<file path="src/rtl/bin2gray_cnt_if.sv">
// rtl/bin2gray_cnt_if.sv - control/status bundle for the up/down Gray-code counter
interface bin2gray_cnt_if #(
    parameter int W = 4
);
    logic         en;
    logic         up;
    logic         load;
    logic [W-1:0] load_val;
    logic [W-1:0] bin;
    logic [W-1:0] gray;
    logic         tc;
    logic         wrap;
    logic         chg;

    modport master (
        output en, up, load, load_val,
        input  bin, gray, tc, wrap, chg
    );

    modport slave (
        input  en, up, load, load_val,
        output bin, gray, tc, wrap, chg
    );
endinterface

</file>
<file path="src/rtl/bin2gray_cnt.sv">
// rtl/bin2gray_cnt.sv - up/down binary counter with registered Gray-code view
module bin2gray_cnt #(
    parameter int           W       = 4,
    parameter logic [W-1:0] RST_VAL = '0
) (
    input  logic          clk,
    input  logic          rst,
    bin2gray_cnt_if.slave bus
);

    localparam logic [W-1:0] MAX_VAL = '1;
    localparam logic [W-1:0] RST_GRAY = RST_VAL ^ (RST_VAL >> 1);

    logic [W-1:0] bin_q;
    logic [W-1:0] gray_q;
    logic         wrap_q;
    logic         chg_q;

    logic [W-1:0] step_bin;
    logic [W-1:0] step_gray;
    logic         step_wrap;
    logic [W-1:0] load_gray;

    // Gray is derived from the next binary value so both views move on the same edge.
    always_comb begin
        step_bin  = bus.up ? (bin_q + W'(1)) : (bin_q - W'(1));
        step_gray = step_bin ^ (step_bin >> 1);
        step_wrap = bus.up ? (bin_q == MAX_VAL) : (bin_q == '0);
        load_gray = bus.load_val ^ (bus.load_val >> 1);
    end

    always_ff @(posedge clk) begin
        if (rst) begin
            bin_q  <= RST_VAL;
            gray_q <= RST_GRAY;
            wrap_q <= 1'b0;
            chg_q  <= 1'b0;
        end else if (bus.load) begin
            bin_q  <= bus.load_val;
            gray_q <= load_gray;
            wrap_q <= 1'b0;
            chg_q  <= (load_gray != gray_q);
        end else if (bus.en) begin
            bin_q  <= step_bin;
            gray_q <= step_gray;
            wrap_q <= step_wrap;
            chg_q  <= 1'b1;
        end else begin
            wrap_q <= 1'b0;
            chg_q  <= 1'b0;
        end
    end

    // Terminal count follows the direction input combinationally.
    always_comb begin
        bus.bin  = bin_q;
        bus.gray = gray_q;
        bus.wrap = wrap_q;
        bus.chg  = chg_q;
        bus.tc   = bus.up ? (bin_q == MAX_VAL) : (bin_q == '0);
    end

endmodule
</file>
<file path="src/flat_wrapper.sv">
// flat-port wrapper written by rule: the top's interface ports become plain ports
module bin2gray_cnt_flat 
#(
    parameter int           W       = 4,
    parameter logic [W-1:0] RST_VAL = '0
)
  (clk, rst, bus_en, bus_up, bus_load, bus_load_val, bus_bin, bus_gray, bus_tc, bus_wrap, bus_chg);
  bin2gray_cnt_if #(.W(W)) bus_i ();
  input  logic clk;
  input  logic rst;
  input wire logic [$bits(bus_i.en)-1:0] bus_en;
  input wire logic [$bits(bus_i.up)-1:0] bus_up;
  input wire logic [$bits(bus_i.load)-1:0] bus_load;
  input wire logic [$bits(bus_i.load_val)-1:0] bus_load_val;
  output wire logic [$bits(bus_i.bin)-1:0] bus_bin;
  output wire logic [$bits(bus_i.gray)-1:0] bus_gray;
  output wire logic [$bits(bus_i.tc)-1:0] bus_tc;
  output wire logic [$bits(bus_i.wrap)-1:0] bus_wrap;
  output wire logic [$bits(bus_i.chg)-1:0] bus_chg;
  assign bus_i.en = bus_en;
  assign bus_i.up = bus_up;
  assign bus_i.load = bus_load;
  assign bus_i.load_val = bus_load_val;
  assign bus_bin = bus_i.bin;
  assign bus_gray = bus_i.gray;
  assign bus_tc = bus_i.tc;
  assign bus_wrap = bus_i.wrap;
  assign bus_chg = bus_i.chg;
  bin2gray_cnt #(.W(W), .RST_VAL(RST_VAL)) u_core (.clk(clk), .rst(rst), .bus(bus_i));
endmodule
</file>
<file path="config.mk">
export PLATFORM = ihp-sg13g2
export DESIGN_NAME = bin2gray_cnt_flat
export DESIGN_NICKNAME = d
export VERILOG_FILES = /design/src/rtl/bin2gray_cnt_if.sv /design/src/rtl/bin2gray_cnt.sv /design/src/flat_wrapper.sv
export SDC_FILE = /design/constraint.sdc
export NUM_CORES = 1
export LEC_CHECK = 0
export ABC_CLOCK_PERIOD_IN_PS = 950
export BUFFER_PORTS_ARGS = -buffer_cell sg13g2_buf_2
export CAP_MARGIN = 5
export CORE_AREA = 24 24 87 90
export CTS_BUF_LIST = sg13g2_buf_4 sg13g2_buf_8
export CTS_CLUSTER_SIZE = 5
export DETAILED_ROUTE_END_ITERATION = 6
export DIE_AREA = 0 0 111 114
export GPL_ROUTABILITY_DRIVEN = 0
export PLACE_DENSITY_LB_ADDON = 0.12
export SLEW_MARGIN = 30
export SYNTH_ARGS = -nofsm -noshare
export SYNTH_HDL_FRONTEND = slang
export SYNTH_SLANG_ARGS = --single-unit
export TNS_END_PERCENT = 50
</file>
<file path="constraint.sdc">
create_clock -name clk -period 0.95 [get_ports clk]
set_input_delay 0.095 -clock clk [delete_from_list [all_inputs] [get_ports clk]]
set_output_delay 0.095 -clock clk [all_outputs]
set_load 0.01 [all_outputs]
</file>
==> results of run 1 <==
==> per-layer routing <==
layer	vias to the layer above	track usage, %	wire [microns]	part of all wire, %
Metal1	352	-	-	-
Metal2	282	7.71	1400	52
Metal3	13	4.83	1240	46
Metal4	0	0	51	1.9
Metal5	-	0	0	0
==> synth_stat cells, types with 3 or more instances <==
library cell / number
dfrbpq_1: 9
o21ai_1: 9
a21oi_1: 7
xor2_1: 7
nand2_1: 6
a221oi_1: 4
xnor2_1: 4
inv_1: 3
nor2_1: 3
==> area by class of cell <==
cell class,instances,share of cell area [%]
multi-input combinational,62,44.9
sequential,9,29.1
timing repair buffer,30,17.5
tie,9,4.24
clock buffer,3,2.82
inverter,3,1.06
clock inverter,1,0.353
==> cell families after synthesis <==
group / share of synthesized area [%]
flops: 34.6
simple gates: 21.3
mux: 1.56
xor+xnor: 12.5
other cells: 0.569
buf+inv: 10.5
compound gates: 18.9
==> path summary, 6_finish.rpt <==
path	to	slack [ps]
min	u_core.bus.bin[0]$_SDFFE_PP0P_	70
max reg2reg	u_core.bus.gray[2]$_SDFFE_PP0P_	70
max	bus_tc	40
min reg2reg	u_core.bus.bin[3]$_SDFFE_PP0P_	400
==> worst max-delay path: cells and delay by family, from the launching register on <==
family	cells	cell delay, ps
simple gates	1	180
buf+inv	1	80
flops	1	220
mux	1	170
==> state kept, by name (all words and copies together), names as in the netlist <==
register and cells:
u_core.bus.gray 3, u_core.bus.chg 1, u_core.bus.bin 4, u_core.bus.wrap 1
==> metrics by stage <==
step / power (mW) / area (sq um) / setup TNS (ps) / setup WS (ps)
2_1_floorplan: 0.715 / 1330 / 0 / 98.8
3_3_place_gp: 0.764 / 1450 / 0 / 58.4
3_5_place_dp: 0.767 / 1450 / 0 / 52.5
4_1_cts: 0.983 / 1500 / 0 / 0.107
5_1_grt: 1.04 / 1540 / -12.4 / -7.19
6_report: 0.987 / 1540 / 0 / 36.9
==> power by group through the flow <==
stage               Combinational (mW)  Clock [mW]  Sequential, mW
floorplan                        0.143           0           0.572
global placement                 0.191           0           0.573
detailed placement               0.193           0           0.574
CTS                              0.194       0.219           0.569
global route                     0.226       0.241           0.576
finish                           0.202       0.213           0.572
==> what timing repair did <==
item / 4_1_cts / 5_1_grt
hold buffers: 0 / 0
resized for setup: 1 / 6
endpoints found under the setup margin: 1 / 4
pin swaps: 0 / 4
setup buffers: 0 / 3
==> results.ini, run 1 <==
[finish]
stdcell_count=117
nNetsFinal=127
multiInputGateArea_sq_um=693
diodes=0
final_common_cell=buf_2
seq_area_sq_um=448
final_cell_mix=buf_2, o21ai_1, buf_1, tiehi
drive_gt1_share_pct=29.9
syn2layout_area_growth_pct=20.9
fill_cells=263
final_util_pct=40.6

[setup_path]
start_kind=flop
slowest_stage=dfrbpq_2
r2r_cells=5
endpoint_kind=output port
crit_start=u_core.bus.bin[2]$_SDFFE_PP0P_
arrival_ps=820
path_class=reg2out
rr_startpoint=u_core.bus.bin[1]$_SDFFE_PP0P_
critical_path.max_fanout=8
path_cells=nor4_2 > mux2_2 > buf_8
required_ps=850
critical-path-max-stage-delay_ps=220

[hold_path]
hp-start=rst
hold_depth=2
hold_class=in2reg

[yosys]
synth-seq-cells=9
yosys_warnings=1
synthFlopType=dfrbpq_1
ys_top_cells_by_area=dfrbpq_1, xor2_1, o21ai_1, a21oi_1, a221oi_1
synth_area_per_cell_sq_um=15.7
ys_types=31
synth_top_area_share_pct=34.6
synth.largest_area_cell=dfrbpq_1
netlist_area_sq_um=1280
ys_seq_area_share_pct=34.6
synthesis.instances=81

[detailed_routing]
vias=647
viasPerCell=5.53
drt-pass1-iter-count=4
wire_per_inst_microns=23.0
drtIter0Drc=31
finalWirelength_mm=2.69
postRouteAntennaNets=0
drc=0

[clocking]
clock-sinks=9
clkLatencyLatePin_ps=170
cts.htree.levels=1
root_buffer=buf_4
cts_made_buffers=3
cts.clk_slew.worst_paths_ps=40
tritoncts=done
cts_buffer_depth=2

[sta]
slew_headroom_pct=93.6
max_freq_mhz=1100
rsz0062_at_grt=yes
drv_fanout=0
hold_violations=0
worst_pin_slew_ps=161
fin_crit_sh_pct=96.1
holdWs_ps=74.9
report.final.slew_viol_count=0
period_minus_slack_ps=913
finClkSkew_ps=1.29
setup_violations=0

[power_and_ir_drop]
comb_power_share_pct=20.5
p_per_area_nw_per_um2=640
p_leak_nw=145
vdd_drop_max_mv=3.69
seqPwrFrac_pct=57.9
p_sw_share_pct=21.9
clockPowerShare_pct=21.6
p_switching_uw=216
internal_power_uw=771

[floorplanning]
taps=0
ios=20
die_height_microns=114
die-area_sq_um=12700
row_count=16
initial_core_util_pct=33.5
die_w_microns=111
core-area_sq_um=3800

[global_route]
grt.overflow.total=0
grt_max_degree=9
antenna_found_initial=0
grt_use_total_pct=3.04
grt_pass1_wl_mm=4.13
grt_pass1_vias=643

[job]
maxCapViolCount=0

[placed_design]
place_inst=110
portBuffers=19

[status]
outcome=completed

Power figures use the tool's default switching activity.
==> inputs of run 2 (changes only) <==
--- a/config.mk
+++ b/config.mk
@@ -9,7 +9,6 @@
 export BUFFER_PORTS_ARGS = -buffer_cell sg13g2_buf_2
 export CAP_MARGIN = 5
 export CORE_AREA = 24 24 87 90
-export CTS_BUF_LIST = sg13g2_buf_4 sg13g2_buf_8
 export CTS_CLUSTER_SIZE = 5
 export DETAILED_ROUTE_END_ITERATION = 6
 export DIE_AREA = 0 0 111 114
==> results.ini, run 2 (synthesis results as in run 1) <==
[floorplanning]
die_w_microns=111  ; unchanged
core-area_sq_um=3800  ; unchanged
ios=20  ; unchanged
row_count=16  ; unchanged
initial_core_util_pct=33.5  ; unchanged
taps=0  ; unchanged
die_height_microns=114  ; unchanged
die-area_sq_um=12700  ; unchanged

[finish]
diodes=0  ; unchanged
syn2layout_area_growth_pct=18.2  ; was 20.9%
final_common_cell=buf_2  ; unchanged
final_cell_mix=buf_2, o21ai_1, buf_1, tiehi  ; unchanged
drive_gt1_share_pct=28.7  ; was 29.9%
nNetsFinal=125  ; was 127
stdcell_count=115  ; was 117
largest_reg_flops=4  ; unchanged

[global_route]
grt_max_degree=9  ; unchanged
antenna_found_initial=0  ; unchanged
grt_use_total_pct=3.07  ; was 3.04%
grt.overflow.total=0  ; unchanged
grt_pass1_vias=645  ; was 643
grt_pass1_wl_mm=4.15  ; was 4.13 mm

[detailed_routing]
viasPerCell=5.62  ; was 5.53
finalWirelength_mm=2.69  ; about the same
wire_per_inst_microns=23.4  ; was 23.0 microns
postRouteAntennaNets=0  ; unchanged
route.top_layer_used=Metal4  ; unchanged
wl_metal4_microns=76  ; was 51 microns
drc=0  ; unchanged
metal3WireLength_mm=1.21  ; was 1.24 mm
drtIter0Drc=40  ; was 31
metal2Wirelength_mm=1.41  ; was 1.40 mm
drt-pass1-iter-count=4  ; unchanged
vias=646  ; was 647

[setup_path]
r2r-end=u_core.bus.gray[2]$_SDFFE_PP0P_  ; unchanged
arrival_ps=820  ; about the same
start_kind=flop  ; unchanged
rr_startpoint=u_core.bus.bin[0]$_SDFFE_PP0P_  ; was u_core.bus.bin[1]$_SDFFE_PP0P_
critical_path.max_fanout=8  ; unchanged
required_ps=850  ; about the same
r2r_setup_slack_ps=70  ; about the same
r2r_cells=5  ; unchanged
path_class=reg2out  ; unchanged
endpoint_kind=output port  ; unchanged

[clocking]
cts.clk_slew.worst_paths_ps=60  ; was 40 ps
tritoncts=done  ; unchanged
clkLatencyLatePin_ps=160  ; was 170 ps
cts_buffer_depth=2  ; unchanged
root_buffer=buf_2  ; was buf_4
cts_made_buffers=3  ; unchanged
postCtsHoldBufs=0  ; unchanged
cts.htree.levels=1  ; unchanged
clock-sinks=9  ; unchanged

[sta]
max_freq_mhz=1090  ; was 1100 MHz
setup_tns_ps=0  ; unchanged
hold_violations=0  ; unchanged
slew_headroom_pct=93.1  ; was 93.6%
setup_violations=0  ; unchanged
fin_crit_sh_pct=96.5  ; was 96.1%
finClkSkew_ps=1.93  ; was 1.29 ps
worst_pin_slew_ps=173  ; was 161 ps
rsz0062_at_grt=yes  ; unchanged
period_minus_slack_ps=917  ; was 913 ps
report.final.slew_viol_count=0  ; unchanged
drv_fanout=0  ; unchanged

[power_and_ir_drop]
vdd_drop_max_mv=4.70  ; was 3.69 mV
p_leak_nw=147  ; was 145 nW
p_per_area_nw_per_um2=613  ; was 640 nW/um^2

[hold_path]
hp-start=rst  ; unchanged
min_to=u_core.bus.bin[0]$_SDFFE_PP0P_  ; unchanged
hold_class=in2reg  ; unchanged
hold_depth=2  ; unchanged

[job]
maxCapViolCount=0  ; unchanged

[placed_design]
place_inst=110  ; unchanged
portBuffers=19  ; unchanged

[status]
outcome=completed  ; unchanged

## run 2: cell types whose count changed in the layout (fill, tap and decap cells not counted)
cell / delta
buf_2: +1
buf_4: -3
## run 2: metrics by stage
step                worst slack [ps]  power [mW]  util (%)  instance area, sq um  hold WS, ps
finish                          33.2       0.925      39.6                  1510         78.1
global route                   -25.7       0.982      39.6                  1510         68.7
CTS                             2.26       0.927      39.0                  1480         78.6
detailed placement              52.5       0.767      38.0                  1450          257
global placement                58.4       0.764      38.0                  1450          255
floorplan                       98.8       0.715         -                  1330          148
## run 2: cell type report
cell class | count | area [sq um]
multi-input combinational | 62 | 693
sequential | 9 | 448
clock buffer | 3 | 27.2
fill | 263 | 2300
timing repair buffer | 28 | 252
tie | 9 | 65.3
inverter | 3 | 16.3
clock inverter | 1 | 5.44
## run 2: routing by layer
metal / global-route usage, % / vias to the layer above
Metal5: 0 / -
Metal4: 0 / 0
Metal3: 4.83 / 20
Metal2: 7.87 / 278
Metal1: - / 348
## run 2: how the worst max path moves through the flow
stage | startpoint | endpoint | depth (start not counted)
2_1_floorplan | u_core.bus.bin[1]$_SDFFE_PP0P_ | u_core.bus.bin[3]$_SDFFE_PP0P_ | 5
3_3_place_gp | u_core.bus.bin[2]$_SDFFE_PP0P_ | u_core.bus.gray[1]$_SDFFE_PP0P_ | 4
3_5_place_dp | u_core.bus.bin[2]$_SDFFE_PP0P_ | u_core.bus.gray[1]$_SDFFE_PP0P_ | 4
4_1_cts | u_core.bus.bin[0]$_SDFFE_PP0P_ | bus_tc | 3
5_1_grt | u_core.bus.bin[2]$_SDFFE_PP0P_ | bus_tc | 3
6_report | u_core.bus.bin[2]$_SDFFE_PP0P_ | bus_tc | 3
## run 2: power by group
part           total (mW)  internal (mW)  switching, mW
sequential          0.569          0.546         0.0236
clock               0.157         0.0662         0.0903
combinational       0.199          0.100         0.0983
## run 2: critical path: stages (launching register included)
cell and delay [ps]:
dfrbpq_2 230, nor4_2 180, mux2_2 170, buf_8 80
## run 2: repair_timing
| action | 4_1_cts | 5_1_grt |
|---|---|---|
| pin swaps | 0 | 1 |
| setup buffers | 0 | 1 |
| endpoints found under the setup margin | 1 | 4 |
| gates resized for setup | 2 | 3 |
==> inputs of run 3 (changes only) <==
--- a/config.mk
+++ b/config.mk
@@ -5,11 +5,12 @@
 export SDC_FILE = /design/constraint.sdc
 export NUM_CORES = 1
 export LEC_CHECK = 0
+export ABC_AREA = 1
 export ABC_CLOCK_PERIOD_IN_PS = 950
 export BUFFER_PORTS_ARGS = -buffer_cell sg13g2_buf_2
 export CAP_MARGIN = 5
 export CORE_AREA = 24 24 87 90
-export CTS_CLUSTER_SIZE = 5
+export CTS_CLUSTER_SIZE = 7
 export DETAILED_ROUTE_END_ITERATION = 6
 export DIE_AREA = 0 0 111 114
 export GPL_ROUTABILITY_DRIVEN = 0
==> results.ini, run 3 <==
[sta]
worst_pin_slew_ps=161  ; was 173 ps
rsz0062_at_grt=yes  ; unchanged
finClkSkew_ps=3.46  ; was 1.93 ps
slew_headroom_pct=93.6  ; was 93.1%
fin_crit_sh_pct=96.6  ; was 96.5%
hold_violations=0  ; unchanged
drv_fanout=0  ; unchanged
report.final.slew_viol_count=0  ; unchanged
max_freq_mhz=1090  ; about the same
period_minus_slack_ps=918  ; was 917 ps
setup_violations=0  ; unchanged

[setup_path]
start_kind=flop  ; unchanged
required_ps=1000  ; was 850 ps
critical_path.max_fanout=3  ; was 8
endpoint_kind=flop  ; was output port
path_class=reg2reg  ; was reg2out
arrival_ps=970  ; was 820 ps

[power_and_ir_drop]
p_leak_nw=144  ; was 147 nW
vdd_drop_max_mv=3.39  ; was 4.70 mV
p_per_area_nw_per_um2=613  ; about the same

[detailed_routing]
wl_metal4_microns=37  ; was 76 microns
wire_per_inst_microns=20.5  ; was 23.4 microns
metal3WireLength_mm=1.32  ; was 1.21 mm
vias=707  ; was 646
viasPerCell=5.40  ; was 5.62
finalWirelength_mm=2.69  ; about the same
drt-pass1-iter-count=4  ; unchanged
drtIter0Drc=40  ; unchanged
drc=0  ; unchanged
metal2Wirelength_mm=1.34  ; was 1.41 mm
postRouteAntennaNets=0  ; unchanged

[placed_design]
dpl-instance-area_sq_um=1460  ; was 1450 sq um
portBuffers=19  ; unchanged
place_inst=124  ; was 110
dp_hpwl_mm=2.22

[finish]
diodes=0  ; unchanged
stdcell_count=131  ; was 115
nNetsFinal=141  ; was 125
final_area_sq_um=1570  ; was 1510 sq um
final_common_cell=buf_2  ; unchanged
drive_gt1_share_pct=35.9  ; was 28.7%
syn2layout_area_growth_pct=29.2  ; was 18.2%
largest_reg_flops=4  ; unchanged
final_cell_mix=buf_2, nand2_1, inv_1  ; was buf_2, o21ai_1, buf_1, tiehi

[yosys]
synth_common_cells=nand2_1, inv_1, dfrbpq_1, nor2_1, xnor2_1  ; was dfrbpq_1, o21ai_1, a21oi_1, xor2_1, nand2_1
ys_top_cells_by_area=dfrbpq_1, nand2_1, xnor2_1, inv_1, nor2_1  ; was dfrbpq_1, xor2_1, o21ai_1, a21oi_1, a221oi_1
synthFlopType=dfrbpq_1  ; unchanged
yosysMostFrequentCell=nand2_1
yosys_warnings=1  ; unchanged
ys_seq_area_share_pct=36.2  ; was 34.6%
ys_types=24  ; was 31
synth.largest_area_cell=dfrbpq_1  ; unchanged
synthesis.instances=95  ; was 81
synth-seq-cells=9  ; unchanged
synth_area_per_cell_sq_um=12.8  ; was 15.7 sq um
synth_top_area_share_pct=36.2  ; was 34.6%
netlist_area_sq_um=1220  ; was 1280 sq um

[global_route]
grt_max_degree=9  ; unchanged
grt_use_total_pct=3.03  ; was 3.07%
grt_pass1_vias=716  ; was 645
grt_pass1_wl_mm=4.13  ; was 4.15 mm
antenna_found_initial=0  ; unchanged
grt.overflow.total=0  ; unchanged

[clocking]
cts_buffer_depth=2  ; unchanged
cts.htree.levels=1  ; unchanged
root_buffer=buf_2  ; unchanged
tritoncts=done  ; unchanged
cts_made_buffers=3  ; unchanged
clock-sinks=9  ; unchanged
clkLatencyLatePin_ps=160  ; about the same
cts.clk_slew.worst_paths_ps=60  ; about the same

[floorplanning]
initial_core_util_pct=32.1  ; was 33.5%
die-area_sq_um=12700  ; unchanged
row_count=16  ; unchanged
ios=20  ; unchanged
die_height_microns=114  ; unchanged
taps=0  ; unchanged
die_w_microns=111  ; unchanged
core-area_sq_um=3800  ; unchanged

[hold_path]
hold_class=in2reg  ; unchanged

[status]
outcome=completed  ; unchanged

[job]
maxCapViolCount=0  ; unchanged

-- run 3: cell type report --
type,instances,area (sq um)
clock buffers,3,27.2
clock inverters,1,5.44
fillers,251,2230
inverters,15,90.7
multi-input cells,68,699
flip-flops and latches,9,446
tie cells,9,65.3
repair buffers,26,241
-- run 3: kinds of logic (layout without fill, tap and decap cells) --
kind of cell    Yosys count  after routing  synth area share, %
compound gates           18             18                 15.3
xor+xnor                  8              8                 9.52
buf+inv                  17             45                 8.78
flops                     9              9                 36.2
other cells               1              9                0.595
simple gates             42             42                 29.6
-- run 3: layer usage --
metal / up-vias / share of wire, % / track usage [%]
Metal2: 323 / 50 / 7.10
Metal5: - / 0 / 0
Metal3: 11 / 49 / 5.26
Metal4: 0 / 1.4 / 0
Metal1: 373 / - / -
-- run 3: worst max-delay path, stage by stage (launching register included) --
cell and delay, ps:
dfrbpq_2 200, inv_4 30, nand2_2 60, a21oi_2 90, xnor2_1 170, inv_1 90
nand2_2 40, nand2_2 50, nand2_2 40, a21oi_2 40
-- run 3: repair_timing --
| item | in CTS | in global routing |
|---|---|---|
| pin swaps | 0 | 7 |
| setup endpoints to repair | 1 | 4 |
| setup buffers | 0 | 3 |
| hold buffers | 0 | 0 |
| resized for setup | 3 | 10 |
| endpoints found under the hold margin | 0 | 0 |
-- run 3: stage by stage --
step | hold WS [ps] | util (%) | power, mW | setup WS [ps] | TNS [ps]
detailed placement | 291 | 38.5 | 0.793 | 49.7 | 0
global route | 109 | 41.4 | 1.03 | -35.4 | -55.2
CTS | 109 | 39.5 | 0.953 | 9.52 | 0
global placement | 299 | 38.5 | 0.793 | 25.5 | 0
finish | 117 | 41.4 | 0.966 | 32.3 | 0
floorplan | 148 | - | 0.710 | 80.5 | 0
-- run 3: report_power, final --
part / internal [mW] / total [mW] / switching (mW)
combinational: 0.104 / 0.241 / 0.137
sequential: 0.549 / 0.567 / 0.0184
clock: 0.0661 / 0.157 / 0.0910
-- run 3: worst paths after layout --
| check | to | slack (ps) | from | cells past startpoint |
|---|---|---|---|---|
| min | u_core.bus.bin[1]$_SDFFE_PP0P_ | 120 | rst | 2 |
| max reg2reg | u_core.bus.gray[2]$_SDFFE_PP0P_ | 30 | u_core.bus.bin[1]$_SDFFE_PP0P_ | 9 |
| max | u_core.bus.gray[2]$_SDFFE_PP0P_ | 30 | u_core.bus.bin[1]$_SDFFE_PP0P_ | 9 |
| min reg2reg | u_core.bus.gray[1]$_SDFFE_PP0P_ | 360 | u_core.bus.gray[1]$_SDFFE_PP0P_ | 2 |
